### config.mk
export PLATFORM = asap7
export DESIGN_NAME = alu_exec
export DESIGN_NICKNAME = d
export VERILOG_FILES = /design/src/rtl/alu_exec_pkg.sv /design/src/rtl/alu_mul_seq.sv /design/src/rtl/alu_exec.sv
export SDC_FILE = /design/constraint.sdc
export NUM_CORES = 1
export LEC_CHECK = 0
export BUFFER_PORTS_ARGS = -buffer_cell BUFx2_ASAP7_75t_R
export CAP_MARGIN = 20
export CORE_UTILIZATION = 50
export CORNER = TC
export CTS_CLUSTER_SIZE = 8
export DETAILED_ROUTE_END_ITERATION = 6
export GPL_ROUTABILITY_DRIVEN = 0
export PLACE_DENSITY_LB_ADDON = 0.08
export SLEW_MARGIN = 5
export SYNTH_ARGS = -nofsm -noshare
export SYNTH_HDL_FRONTEND = slang
export SYNTH_SLANG_ARGS = --single-unit
### constraint.sdc
# times in ps, capacitances in fF
create_clock -name clk_i -period 730 [get_ports clk_i]
set_input_delay 109.5 -clock clk_i [delete_from_list [all_inputs] [get_ports clk_i]]
set_output_delay 109.5 -clock clk_i [all_outputs]
set_load 0.5 [all_outputs]
### src/rtl/alu_exec_pkg.sv
// Shared constants for the EX-stage ALU: control codes, FSM states, default width.
// Latency: n/a (definitions only).
// Backpressure: n/a (definitions only).
package alu_exec_pkg;

  localparam int DATA_W_DEF = 32;

  localparam logic [5:0] OP_AND   = 6'd0;
  localparam logic [5:0] OP_OR    = 6'd1;
  localparam logic [5:0] OP_ADD   = 6'd2;
  localparam logic [5:0] OP_LUI   = 6'd3;
  localparam logic [5:0] OP_SRL   = 6'd4;
  localparam logic [5:0] OP_SRLV  = 6'd5;
  localparam logic [5:0] OP_SUB   = 6'd6;
  localparam logic [5:0] OP_SLT   = 6'd7;
  localparam logic [5:0] OP_ORI   = 6'd8;
  localparam logic [5:0] OP_SLTIU = 6'd9;
  localparam logic [5:0] OP_MUL   = 6'd10;
  localparam logic [5:0] OP_BGEZ  = 6'd11;
  localparam logic [5:0] OP_BGT   = 6'd13;

  typedef enum logic {
    ST_IDLE = 1'b0,
    ST_MUL  = 1'b1
  } state_t;

endpackage

### src/rtl/alu_mul_seq.sv
// Iterative unsigned shift-add multiplier, low DATA_W bits of the product.
// Latency: DATA_W step cycles after load; prod is the final value while last=1.
// Backpressure: none; the caller must hold step high for DATA_W cycles.
module alu_mul_seq #(
  parameter int DATA_W = 32
) (
  input  logic              clk_i,
  input  logic              rst_i,
  input  logic              load,
  input  logic              step,
  input  logic [DATA_W-1:0] src1,
  input  logic [DATA_W-1:0] src2,
  output logic              last,
  output logic [DATA_W-1:0] prod
);

  localparam int CNT_W = (DATA_W > 1) ? $clog2(DATA_W) : 1;

  logic [DATA_W-1:0] mcand;
  logic [DATA_W-1:0] mplier;
  logic [DATA_W-1:0] acc;
  logic [CNT_W-1:0]  cnt;

  // Accumulator value after the current iteration; valid as the product on the last one.
  always_comb begin
    prod = acc + (mplier[0] ? mcand : '0);
    last = step && (cnt == CNT_W'(DATA_W - 1));
  end

  // Load operands on issue, then shift multiplicand left / multiplier right each step.
  always_ff @(posedge clk_i or negedge rst_i) begin
    if (!rst_i) begin
      mcand  <= '0;
      mplier <= '0;
      acc    <= '0;
      cnt    <= '0;
    end else if (load) begin
      mcand  <= src1;
      mplier <= src2;
      acc    <= '0;
      cnt    <= '0;
    end else if (step) begin
      acc    <= prod;
      mcand  <= mcand << 1;
      mplier <= mplier >> 1;
      cnt    <= last ? '0 : cnt + 1'b1;
    end
  end

endmodule

### src/rtl/alu_exec.sv
// EX-stage ALU: single-cycle ops plus optional iterative MUL (enabled by ALU_EXEC_MUL_EN).
// Latency: single-cycle ops registered at the accepting edge; MUL completes DATA_W edges later.
// Backpressure: ready_o low while MUL runs; start_i is ignored (not queued) while not ready.
module alu_exec
  import alu_exec_pkg::*;
#(
  parameter int DATA_W = DATA_W_DEF
) (
  input  logic              clk_i,
  input  logic              rst_i,
  input  logic              start_i,
  input  logic [5:0]        ctrl_i,
  input  logic [DATA_W-1:0] src1_i,
  input  logic [DATA_W-1:0] src2_i,
  input  logic [4:0]        shamt_i,
  output logic              ready_o,
  output logic              valid_o,
  output logic [DATA_W-1:0] result_o,
  output logic              zero_o,
  output logic              branch_o,
  output logic              illegal_o
);

  logic [DATA_W-1:0] alu_res;
  logic              alu_br;
  logic              alu_ill;
  logic              is_mul;
  logic              accept_single;
  logic              mul_done;
  logic [DATA_W-1:0] mul_prod;

  // Single-cycle datapath; code 10 falls to illegal here and is diverted when MUL exists.
  always_comb begin
    alu_res = '0;
    alu_br  = 1'b0;
    alu_ill = 1'b0;
    case (ctrl_i)
      OP_AND:   alu_res = src1_i & src2_i;
      OP_OR:    alu_res = src1_i | src2_i;
      OP_ADD:   alu_res = src1_i + src2_i;
      OP_LUI:   alu_res = DATA_W'(src2_i[15:0]) << 16;
      OP_SRL:   alu_res = src2_i >> shamt_i;
      OP_SRLV:  alu_res = src2_i >> src1_i[4:0];
      OP_SUB: begin
        alu_res = src1_i - src2_i;
        alu_br  = (alu_res == '0);
      end
      OP_SLT:   alu_res = DATA_W'($signed(src1_i) < $signed(src2_i));
      OP_ORI:   alu_res = src1_i | DATA_W'(src2_i[15:0]);
      OP_SLTIU: alu_res = DATA_W'(src1_i < src2_i);
      OP_BGEZ:  alu_br  = ~src1_i[DATA_W-1];
      OP_BGT:   alu_br  = ($signed(src1_i) > $signed(src2_i));
      default:  alu_ill = 1'b1;
    endcase
  end

`ifdef ALU_EXEC_MUL_EN
  state_t state;
  state_t state_nxt;
  logic   mul_load;
  logic   mul_step;
  logic   mul_last;

  assign is_mul   = (ctrl_i == OP_MUL);
  assign mul_done = mul_last;

  // State register.
  always_ff @(posedge clk_i or negedge rst_i) begin
    if (!rst_i) state <= ST_IDLE;
    else        state <= state_nxt;
  end

  // Next state and engine control: IDLE accepts, MUL steps until the last iteration.
  always_comb begin
    state_nxt = state;
    ready_o   = 1'b0;
    mul_load  = 1'b0;
    mul_step  = 1'b0;
    case (state)
      ST_IDLE: begin
        ready_o = 1'b1;
        if (start_i && is_mul) begin
          mul_load  = 1'b1;
          state_nxt = ST_MUL;
        end
      end
      ST_MUL: begin
        mul_step = 1'b1;
        if (mul_last) state_nxt = ST_IDLE;
      end
      default: state_nxt = ST_IDLE;
    endcase
  end

  alu_mul_seq #(.DATA_W(DATA_W)) u_mul (
    .clk_i (clk_i),
    .rst_i (rst_i),
    .load  (mul_load),
    .step  (mul_step),
    .src1  (src1_i),
    .src2  (src2_i),
    .last  (mul_last),
    .prod  (mul_prod)
  );
`else
  assign ready_o  = 1'b1;
  assign is_mul   = 1'b0;
  assign mul_done = 1'b0;
  assign mul_prod = '0;
`endif

  assign accept_single = start_i && ready_o && !is_mul;

  // Output registers: load on a single-cycle accept or MUL completion, otherwise hold.
  always_ff @(posedge clk_i or negedge rst_i) begin
    if (!rst_i) begin
      valid_o   <= 1'b0;
      result_o  <= '0;
      zero_o    <= 1'b0;
      branch_o  <= 1'b0;
      illegal_o <= 1'b0;
    end else begin
      valid_o <= 1'b0;
      if (accept_single) begin
        valid_o   <= 1'b1;
        result_o  <= alu_res;
        zero_o    <= (alu_res == '0);
        branch_o  <= alu_br;
        illegal_o <= alu_ill;
      end else if (mul_done) begin
        valid_o   <= 1'b1;
        result_o  <= mul_prod;
        zero_o    <= (mul_prod == '0);
        branch_o  <= 1'b0;
        illegal_o <= 1'b0;
      end
    end
  end

endmodule

### Word-level counts from Yosys, hierarchy flattened

Cells that the tools add are included.

| operators by class | value |
|---|---|
| add/sub/neg operators | 2 |
| $lt $le $gt $ge | 3 |
| eq/ne operators | 11 |
| shift operators | 2 |
| muxes and demuxes | 8 |
| bitwise logic cells | 4 |
| reduce and logical (&&, ||, !) cells | 4 |

Operators with widths:

| kind | count |
|---|---|
| 32-bit case mux with 10 select lines | 1 |
| 32-bit logical NOT | 2 |
| 32-bit < comparator | 2 |
| 32-bit by 5-bit right shift with 32-bit output | 2 |
| 32-bit adder | 1 |
| 32-bit bitwise AND | 1 |
| 32-bit > comparator | 1 |
| 32-bit two-way mux | 1 |
| 32-bit by 16-bit bitwise OR with 32-bit output | 1 |
| 32-bit bitwise OR | 1 |
| 32-bit subtractor | 1 |
| 6-bit by 3-bit equality test with 1-bit output, second input constant | 4 |
| 6-bit by 4-bit equality test with 1-bit output, second input constant | 4 |
| 6-bit by 2-bit equality test with 1-bit output, second input constant | 2 |
| 12-bit OR reduction | 1 |
| 6-bit by 1-bit equality test with 1-bit output, second input constant | 1 |
| 6-bit logical NOT | 1 |
| 1-bit two-way mux | 5 |
| 1-bit case mux with 3 select lines | 1 |
| 1-bit NOT | 1 |

| storage, ports and cells | value |
|---|---|
| bits in registers | 36 |
| output and inout port bits | 37 |

### Longest topological paths before layout

Gate-level depths: netlist of the first run.

| logic depth | value |
|---|---|
| word-level depth | 4 |
| depth in mapped cells | 16 |
| mapped depth without buffers | 14 |

### Worst setup path after synthesis of the first run

Ideal clock, no wire load.

| timing path | value |
|---|---|
| kind | input to register |
| start point | in src1_i[0] |
| end point | reg zero_o |
| library setup time | 22.0 ps |
| arrival time | 544.6 ps |
| slack | 163.3 ps |
| cell stages on the path | 15 |
| buffers on the path | 1 |
| path through | BUFx2 > INVx1 > AND2x2 > FAx1 > MAJx2 > OA211x2 > OA31x2 > OA31x2 > AO221x1 > AO21x1 > XNOR2x2 > AOI221x1 > AND5x1 > AND4x1 > AO32x2 |

| between the ends | value |
|---|---|
| cells in the longest elaborated chain, start to end | 4 |
| elaborated cells on any way between the ends | 11 |
| those cells by class | 2 x add/sub; 2 x order compare; 1 x shift; 2 x mux; 3 x bitwise; 1 x reduce/logical |

Ends and longest elaborated chain:

| what | line | RTL |
|---|---|---|
| from (decl) | alu_exec.sv:13 | `input logic [DATA_W-1:0] src1_i,` |
| 32-bit subtractor (tied with other cells) | alu_exec.sv:45 | `alu_res = src1_i - src2_i;` |
| 32-bit case mux with 10 select lines (*) | alu_exec.sv:37 | `case (ctrl_i)` |
| 32-bit logical NOT (*) | alu_exec.sv:127 | `zero_o <= (alu_res == '0);` |
| 1-bit two-way mux (*) | alu_exec.sv:124 | `if (accept_single) begin` |
| to (signal assigned) | alu_exec.sv:127 |  |
| to (signal assigned) | alu_exec.sv:133 | `zero_o <= (mul_prod == '0);` |
| to (decl) | alu_exec.sv:19 | `output logic zero_o,` |

Mark *: on every way between the ends. The rest lies on a longest branch, timed or not. The select of a mux whose other input is x is not followed.
A chain may end at the register's enable or synchronous reset.

### Final worst setup path of the first run

| timing path | value |
|---|---|
| start point | in ctrl_i[2] |
| end point | reg zero_o |

| between the ends | value |
|---|---|
| cells in the longest elaborated chain, start to end | 4 |
| elaborated cells on any way between the ends | 13 |
| those cells by class | 9 x eq/ne; 2 x mux; 2 x reduce/logical |

Ends and longest elaborated chain:

| what | line | RTL |
|---|---|---|
| from (decl) | alu_exec.sv:12 | `input logic [5:0] ctrl_i,` |
| 6-bit by 4-bit equality test with 1-bit output (tied with other cells) | alu_exec.sv:37 |  |
| 32-bit case mux with 10 select lines (*) | alu_exec.sv:37 |  |
| 32-bit logical NOT (*) | alu_exec.sv:127 |  |
| 1-bit two-way mux (*) | alu_exec.sv:124 |  |

Marks and branches as above.

==> results of run 1 <==
==> worst paths after layout <==
| kind | slack (ps) | end | startpoint | cells after the start |
|---|---|---|---|---|
| setup / recovery | 108 | zero_o | ctrl_i[2] | 14 |
| hold / removal | 58 | result_o[8] | result_o[8] | 1 |
| setup reg to reg | 608 | result_o[5] | result_o[5] | 2 |
| hold reg to reg | 58 | result_o[8] | result_o[8] | 1 |
| max in group asynchronous | 615 | result_o[29] | rst_i | 1 |
| min in group asynchronous | 72 | result_o[4] | rst_i | 1 |
==> cell families (layout without fill, tap and decap cells) <==
logic type | after synthesis | in the layout | share of synthesized area [%]
buffers and inverters | 227 | 242 | 9.73
adder cells (fa/ha/maj) | 47 | 47 | 4.30
flip-flops | 36 | 36 | 9.30
AO/OA/AOI/OAI | 486 | 486 | 40.9
XOR/XNOR | 91 | 91 | 9.95
AND/OR/NAND/NOR | 411 | 411 | 25.8
other | 1 | 37 | 0.0298
==> power by group through the flow <==
| stage | Combinational [mW] | Sequential (mW) | Clock [mW] |
|---|---|---|---|
| 2_1_floorplan | 0.208 | 0.0545 | 0 |
| 3_3_place_gp | 0.248 | 0.0547 | 0 |
| 3_5_place_dp | 0.248 | 0.0547 | 0 |
| 4_1_cts | 0.249 | 0.0535 | 0.0404 |
| 5_1_grt | 0.260 | 0.0537 | 0.0420 |
| 6_report | 0.252 | 0.0534 | 0.0397 |
==> cell type report <==
type / count / area, sq um
Clock buffer: 7 / 0.787
Tie cell: 37 / 1.62
Fill cell: 1718 / 138
Timing Repair Buffer: 124 / 9.37
Sequential cell: 36 / 13.6
Tap cell: 126 / 3.67
Inverter: 110 / 4.81
Clock inverter: 1 / 0.0729
Multi-Input combinational cell: 1035 / 119
==> metal layers <==
metal	global-route usage, %	share of wire [%]
M6	0.361	0.20
M5	3.84	4.1
M2	34.3	33
M4	5.39	14
M3	31.8	48
M7	0	0
==> cell usage in the layout, fill, tap and decap left out, types with 21 or more instances in the layout <==
| cell type | instances |
|---|---|
| TIEHIx1 | 37 |
| AO221x1 | 34 |
| MAJx2 | 45 |
| AOI21x1 | 21 |
| DFFASRHQNx1 | 36 |
| AND4x1 | 38 |
| OA33x2 | 25 |
| INVx1 | 110 |
| NOR2x1 | 34 |
| XOR2x2 | 26 |
| AO21x1 | 148 |
| AND3x1 | 73 |
| XNOR2x2 | 65 |
| OR3x1 | 45 |
| AND2x2 | 112 |
| NAND2x1 | 56 |
| OR2x2 | 23 |
| BUFx2 | 114 |
| OA21x2 | 82 |
| OA211x2 | 50 |
==> registers in the layout, indices dropped and copies added (netlist names) <==
signal / cells
illegal_o: 1
branch_o: 1
zero_o: 1
valid_o: 1
result_o: 32
==> results.sh, run 1 <==
export IMPL_htree_levels=2
export IMPL_yosysMostFrequentCell="AO21x1"
export IMPL_ys_top_cells_by_area="DFFASRHQNx1 (9.3%), AO21x1 (8.8%), XNOR2x2 (7.1%), AND2x2 (6.7%), OA21x2 (5.7%)"
export IMPL_ys_ff_latch=36
export IMPL_vias_per_cell=9.34
export IMPL_wl_m2_mm=1.63
export IMPL_clk_pin_slew_ps=22
export IMPL_grt_max_degree=62
export IMPL_switching_share_pct=44.9
export IMPL_grt_pass1_wl_mm=6.94
export IMPL_critPathCaptureType="register"
export IMPL_worstMarginPinSlew_ps=203
export IMPL_die_height_microns=19.1
export IMPL_skew_ps=0
export IMPL_critPathMaxFanout=24
export IMPL_place_area_sq_um=152
export IMPL_power_density_mw_per_mm2=2260
export IMPL_syn_mean_instance_area_sq_um=0.113
export IMPL_postSynth_asyncResetShare_pct=100
export IMPL_intPower_mw=0.190
export IMPL_port_buffers=113
export IMPL_cts_sinks=36
export IMPL_overflow=0
export IMPL_dp_cells=1467
export IMPL_root_buffer="BUFx4"
export IMPL_first_global_vias=11494
export IMPL_seqPwrFrac_pct=15.5
export IMPL_syn_area_sq_um=147
export IMPL_dr_pass1_iters=5
export IMPL_clock_path_buffers=2
export IMPL_final_area_sq_um=153
export IMPL_ys_flop_type="DFFASRHQNx1"
export IMPL_dr_first_iter_drc_count=552
export IMPL_initial_core_util_pct=50.6
export IMPL_ys_warn_count=1
export IMPL_worstPathArrival_ps=661
export IMPL_cts_resized=0
export IMPL_cp_slowest_cell="OR4x1"
export IMPL_fin_tns_setup_ps=0
export IMPL_num_rows=63
export IMPL_synth_top_area_share_pct=9.30
export IMPL_ir_drop_mv=0.773
export IMPL_hold_violations=0
export IMPL_relSlewSlack_pct=36.6
export IMPL_power_share_clock_pct=11.5
export IMPL_critPathKind="input pin to register"
export IMPL_fin_ws_ps=108
export IMPL_max_stage_delay_ps=106
export IMPL_hold_buffers=0
export IMPL_route_m4_wl_microns=687
export IMPL_fmax_mhz=1610
export IMPL_track_usage_pct=15.5
export IMPL_nets=1429
export IMPL_cts_tree="done"
export IMPL_switching_power_mw=0.155
export IMPL_setup_viol=0
export IMPL_timing_max_cap_violations=0
export IMPL_area_growth_pct=4.10
export IMPL_clkLatencyLatePin_ps=56
export IMPL_finalCritPeriodShare_pct=85.2
export IMPL_seq_area_frac_synth_pct=9.30
export IMPL_start_kind="input pin"
export IMPL_cts_buffers_inserted=5
export IMPL_wl_m3_mm=2.37
export IMPL_dr_total_vias=13781
export IMPL_coreArea_sq_um=290
export IMPL_total_leakage_power_nw=117
export IMPL_critPathBufInv=2
export IMPL_wl_mm=4.90
export IMPL_ant_nets=0
export IMPL_whs_ps=58.0
export IMPL_final_util_pct=52.6
export IMPL_rsz0062_at_grt="false"
export IMPL_required_ps=769
export IMPL_num_io_pins=115
export IMPL_diodes=0
export IMPL_final_layout_size_suffix_gt1_share_pct=45.5
export IMPL_dp_slack_ps=58.6
export IMPL_die_area_sq_um=366
export IMPL_cp_common_cell="AND3x1"
export IMPL_crit_chain="BUFx2, NAND2x1, OR4x1, BUFx3, AND3x1, OR2x2, AO32x1, OA21x2, AOI221x1, AND3x1, AND4x1, AND3x1, AND4x1, AO32x2"
export IMPL_postCtsSetupRepairBufs=0
export IMPL_yosysTopAreaCell="DFFASRHQNx1"
export IMPL_outcome="finished clean"
export IMPL_p_comb_share_pct=73.0
export IMPL_drc=0
export IMPL_period_needed_ps=622
export IMPL_worstHoldPathType="register to register"
export IMPL_synth_cells=1299
export IMPL_yosys_top_cells_count="AO21x1 (148), AND2x2 (112), INVx1 (110)"
export IMPL_yosysUniqueCellTypes=49
export IMPL_slew_viol_final=0
export IMPL_hpwl_mm=3.90
export IMPL_total_power_mw=0.345
export IMPL_critical_path_top_delay_family="simple AND/OR/NAND/NOR gates"
export IMPL_die_w_microns=19.1
export IMPL_wl_per_cell_microns=3.32
export IMPL_finalNonFillerCells=1476
No activity file was read; power rests on OpenSTA's default activity.
==> run 2, diff against run 1 <==
- CORE_UTILIZATION: 50 -> 44
- PLACE_DENSITY_LB_ADDON: 0.08 -> not set
- clock period: 730 -> 695 ps (I/O delays scaled with it)
==> run 2 against run 1 <==
Effect of this change:
- clock power up 3%
- critical path depth is 2 lower
- sequential power up 5.2%
- design area increased by 0.15%
- routed wire length decreased by 0.18%
- via count rose by 0.98%
- non-clock buffer count is 2 higher
- setup slack improved by 3.7 ps
- largest power group unchanged
- critical path type unchanged
- global-route usage is 1.8 points lower
==> results.sh, run 2 (synthesis gave the netlist of run 1 again) <==
export IMPL_outcome="finished clean"
export IMPL_fin_tns_setup_ps=0
export IMPL_worstPathArrival_ps=621
export IMPL_hold_buffers=0
export IMPL_wl_mm=4.89
export IMPL_num_io_pins=115
export IMPL_clock_path_buffers=2
export IMPL_die_height_microns=20.3
export IMPL_max_stage_delay_ps=85
export IMPL_cp_slowest_cell="AND4x1"
export IMPL_power_density_mw_per_mm2=2360
export IMPL_num_rows=67
export IMPL_place_area_sq_um=152
export IMPL_layout_common_cells="AO21x1 (148), BUFx2 (114), AND2x2 (112)"
export IMPL_relSlewSlack_pct=31.3
export IMPL_cts_sinks=36
export IMPL_rsz0062_at_grt="false"
export IMPL_slew_viol_final=0
export IMPL_finalNonFillerCells=1486
export IMPL_grt_max_degree=62
export IMPL_multiInputGateArea_sq_um=119
export IMPL_mostFrequentLayoutCell="AO21x1"
export IMPL_area_growth_pct=4.26
export IMPL_top_register="result_o"
export IMPL_hold_violations=0
export IMPL_ant_nets=0
export IMPL_critical_path_top_delay_family="simple AND/OR/NAND/NOR gates"
export IMPL_final_layout_size_suffix_gt1_share_pct=45.6
export IMPL_postCtsSetupRepairBufs=0
export IMPL_port_buffers=113
export IMPL_required_ps=733
export IMPL_drc=0
export IMPL_grt_pass1_wl_mm=6.93
export IMPL_wl_m3_mm=2.35
export IMPL_fin_ws_ps=111
export IMPL_start_kind="input pin"
export IMPL_overflow=0
export IMPL_worstMarginPinSlew_ps=220
export IMPL_clkLatencyLatePin_ps=56
export IMPL_critPathCaptureType="register"
export IMPL_total_power_mw=0.361
export IMPL_wl_m2_mm=1.64
export IMPL_dp_cells=1478
export IMPL_final_util_pct=46.5
export IMPL_ir_drop_mv=0.842
export IMPL_crit_chain="BUFx2, NOR2x1, AND4x1, OA21x2, OR3x1, AO32x1, OA21x2, AO221x1, AOI211x1, AND5x1, AND4x1, AO32x2"
export IMPL_cts_resized=0
export IMPL_cts_tree="done"
export IMPL_timing_max_cap_violations=0
export IMPL_hpwl_mm=3.98
export IMPL_initial_core_util_pct=44.6
export IMPL_htree_levels=2
export IMPL_dp_slack_ps=66.7
export IMPL_dr_first_iter_drc_count=481
export IMPL_setup_viol=0
export IMPL_cts_buffers_inserted=5
export IMPL_finalCritPeriodShare_pct=84.0
export IMPL_critPathBufInv=1
export IMPL_whs_ps=59.6
export IMPL_critPathMaxFanout=24
export IMPL_largest_reg_flops=32
export IMPL_worstHoldPathType="register to register"
export IMPL_period_needed_ps=584
export IMPL_dr_pass1_iters=6
export IMPL_fmax_mhz=1710
export IMPL_vias_per_cell=9.36
export IMPL_coreArea_sq_um=329
export IMPL_critPathKind="input pin to register"
export IMPL_register_area_sq_um=13.6
export IMPL_fillers=1839
export IMPL_die_w_microns=20.3
export IMPL_final_area_sq_um=153
export IMPL_wl_per_cell_microns=3.29
export IMPL_total_leakage_power_nw=117
export IMPL_skew_ps=0
export IMPL_route_m4_wl_microns=723
export IMPL_dr_total_vias=13916
export IMPL_nets=1431
export IMPL_root_buffer="BUFx4"
export IMPL_first_global_vias=11628
export IMPL_die_area_sq_um=411
export IMPL_clk_pin_slew_ps=22
export IMPL_diodes=0
export IMPL_track_usage_pct=13.7
run 2: worst register-to-register path, stage by stage (launching register included):
cell and delay, ps:
DFFASRHQNx1 64, AND2x2 27, AOI21x1 12
run 2: worst paths after layout:
path | slack, ps | to | depth (start not counted) | start
setup reg to reg | 574 | result_o[5] | 2 | result_o[5]
hold reg to reg | 60 | illegal_o | 1 | illegal_o
min in group asynchronous | 71 | result_o[30] | 1 | rst_i
hold / removal | 60 | illegal_o | 1 | illegal_o
max in group asynchronous | 588 | result_o[28] | 1 | rst_i
setup / recovery | 111 | zero_o | 12 | ctrl_i[3]
run 2: cell type report:
type	instances	area share [%]
Clock buffer	7	0.515
Clock inverter	1	0.0477
Inverter	110	3.14
Multi-Input combinational cell	1035	77.6
Sequential cell	36	8.92
Tap cell	134	2.55
Tie cell	37	1.06
Timing Repair Buffer	126	6.13
run 2: routing by layer:
| layer | track usage, % | up-vias | share of wire, % |
|---|---|---|---|
| M1 | - | 4894 | - |
| M2 | 30.3 | 7581 | 34 |
| M3 | 28.4 | 1278 | 48 |
| M4 | 5.09 | 163 | 15 |
| M5 | 2.75 | 0 | 3.5 |
| M6 | 0 | 0 | 0 |
| M7 | 0 | - | 0 |
run 2: power breakdown:
| group | internal [mW] | total [mW] | switching, mW |
|---|---|---|---|
| Clock | 0.0210 | 0.0410 | 0.0200 |
| Sequential | 0.0541 | 0.0562 | 0.00206 |
| Combinational | 0.124 | 0.264 | 0.139 |
==> run 3, diff against run 2 <==
- ABC_AREA: not set -> 1
- clock period: 695 -> 575 ps (I/O delays scaled with it)
==> run 3 against run 2 <==
Effect of this change:
- clock skew stayed put
- sequential power shrank 5.3%
- flip-flop and latch count unchanged
- synthesized area increased by 9.5%
- critical endpoint unchanged
- largest cell class unchanged
==> results.sh, run 3 <==
export IMPL_multiInputGateArea_sq_um=131
export IMPL_critPathKind="input pin to register"
export IMPL_finalNonFillerCells=1811
export IMPL_outcome="finished clean"
export IMPL_diodes=0
export IMPL_fin_tns_setup_ps=0
export IMPL_wl_per_cell_microns=2.79
export IMPL_yosysMostFrequentCell="OAI21x1"
export IMPL_critPathCaptureType="register"
export IMPL_worstMarginPinSlew_ps=177
export IMPL_ir_drop_mv=0.702
export IMPL_clk_pin_slew_ps=22
export IMPL_hold_violations=0
export IMPL_num_io_pins=115
export IMPL_whs_ps=48.6
export IMPL_die_height_microns=21.1
export IMPL_synth_top_area_share_pct=15.8
export IMPL_slew_viol_final=0
export IMPL_start_kind="input pin"
export IMPL_required_ps=613
export IMPL_cts_tree="done"
export IMPL_top_register="result_o"
export IMPL_relSlewSlack_pct=44.8
export IMPL_yosysTopAreaCell="OAI21x1"
export IMPL_drc=0
export IMPL_route_m4_wl_microns=668
export IMPL_dp_cells=1803
export IMPL_grt_pass1_wl_mm=7.33
export IMPL_syn_area_sq_um=161
export IMPL_initial_core_util_pct=44.6
export IMPL_critPathBufInv=5
export IMPL_finalCritPeriodShare_pct=84.9
export IMPL_crit_chain="BUFx2, INVx2, NOR2x2, INVx2, NOR3x1, BUFx3, OAI21x1, AOI21x1, INVx1, AOI21x1, OAI21x1, NAND2x1, AOI21x1, NAND3x1, NOR3x1, NAND3x1, OAI21x1"
export IMPL_critPathMaxFanout=15
export IMPL_yosys_top_cells_count="OAI21x1 (218), INVx1 (210), AOI21x1 (192)"
export IMPL_yosysUniqueCellTypes=43
export IMPL_critical_path_top_delay_family="simple AND/OR/NAND/NOR gates"
export IMPL_register_area_sq_um=13.6
export IMPL_hold_buffers=0
export IMPL_dp_slack_ps=36.1
export IMPL_overflow=0
export IMPL_setup_viol=0
export IMPL_max_stage_delay_ps=77
export IMPL_wl_mm=5.05
export IMPL_fin_ws_ps=86.6
export IMPL_dr_first_iter_drc_count=201
export IMPL_timing_max_cap_violations=0
export IMPL_ys_warn_count=1
export IMPL_cp_slowest_cell="NOR3x1"
export IMPL_syn_mean_instance_area_sq_um=0.103
export IMPL_ant_nets=0
export IMPL_synth_cells=1560
export IMPL_postSynth_asyncResetShare_pct=100
export IMPL_ys_ff_latch=36
export IMPL_regToRegSetupSlack_ps=457
export IMPL_dr_total_vias=14372
export IMPL_worstRegToRegCells=2
export IMPL_period_needed_ps=488
export IMPL_final_layout_size_suffix_gt1_share_pct=22.9
export IMPL_postCtsSetupRepairBufs=0
export IMPL_coreArea_sq_um=360
export IMPL_ys_flop_type="DFFASRHQNx1"
export IMPL_clock_path_buffers=2
export IMPL_port_buffers=113
export IMPL_seq_area_frac_synth_pct=8.49
export IMPL_maxUsedRoutingLayer="M5"
export IMPL_cts_sinks=36
export IMPL_root_buffer="BUFx4"
export IMPL_die_w_microns=21.1
export IMPL_worstPathArrival_ps=526
export IMPL_total_leakage_power_nw=134
export IMPL_die_area_sq_um=446
export IMPL_dr_pass1_iters=4
export IMPL_area_growth_pct=7.18
export IMPL_grt_max_degree=37
export IMPL_fmax_mhz=2050
export IMPL_num_rows=70
export IMPL_worstHoldPathType="input pin to async pin"
export IMPL_largest_reg_flops=32
export IMPL_rsz0062_at_grt="false"
export IMPL_vias_per_cell=7.94
export IMPL_wl_m2_mm=1.88
export IMPL_skew_ps=0
export IMPL_first_global_vias=12198
export IMPL_ys_top_cells_by_area="OAI21x1 (16%), AOI21x1 (14%), NOR2x1 (9.5%), DFFASRHQNx1 (8.5%), NAND2x1 (7.8%)"
export IMPL_clkLatencyLatePin_ps=55
export IMPL_cts_resized=0
export IMPL_layout_common_cells="OAI21x1 (218), INVx1 (210), AOI21x1 (192)"
export IMPL_track_usage_pct=13.2
export IMPL_fillers=2084
export IMPL_nets=1750
export IMPL_cts_buffers_inserted=5
export IMPL_mostFrequentLayoutCell="OAI21x1"
export IMPL_hpwl_mm=4.40
export IMPL_htree_levels=2
export IMPL_wl_m3_mm=2.44
export IMPL_worst_path_stages=17
export IMPL_power_density_mw_per_mm2=2400
==> run 3: logic make-up (layout without fill, tap and decap cells) <==
group                      count (synthesis)  after routing  share of synthesized area, %
other                                      1             37                        0.0272
and+or+nand+nor                          529            529                          31.5
AOI/OAI and AO/OA                        644            644                          44.6
buffers and inverters                    295            370                          9.92
DFF                                       36             36                          8.49
adders and majority gates                  6              6                         0.581
xor gates and xnor gates                  49             49                          4.89
==> run 3: metal layers <==
layer	vias to the layer above	global-route usage, %
M1	5370	-
M2	7922	31.8
M3	1028	26.8
M4	52	3.90
M5	0	1.27
M6	0	0
M7	-	0
==> run 3: layout make-up <==
class | instances | area share (%)
timing repair buffer | 147 | 6.71
inverter | 215 | 5.52
multi-input combinational | 1228 | 76.1
tap | 140 | 2.37
clock buffer | 7 | 0.381
clock inverter | 1 | 0.0593
tie | 37 | 0.940
sequential | 36 | 7.92
==> run 3: path summary, 6_finish.rpt <==
path                               from           end
hold reg to reg            result_o[23]  result_o[23]
setup / recovery              ctrl_i[2]        zero_o
max in group asynchronous         rst_i   result_o[7]
setup reg to reg            result_o[9]   result_o[9]
min in group clk_i         result_o[23]  result_o[23]
hold / removal                    rst_i  result_o[25]
==> run 3: power breakdown <==
part	leakage (nW)	internal, mW	switching [mW]
sequential	5.34	0.0512	0.00203
clock	0.861	0.0202	0.0245
combinational	128	0.112	0.203
total	134	0.184	0.230
==> run 3: per-stage QoR <==
stage	utilization (%)	power (mW)	area [sq um]
floorplan	-	0.315	162
global placement	47.6	0.366	171
detailed placement	47.6	0.368	171
CTS	47.8	0.412	172
global route	47.8	0.428	172
finish	47.8	0.414	172
==> run 3: worst reg2reg max path, delay by kind of cell (launching register included) <==
kind / cells / stage delay, ps
flops: 1 / 68
simple gates: 1 / 16
compound gates: 1 / 20
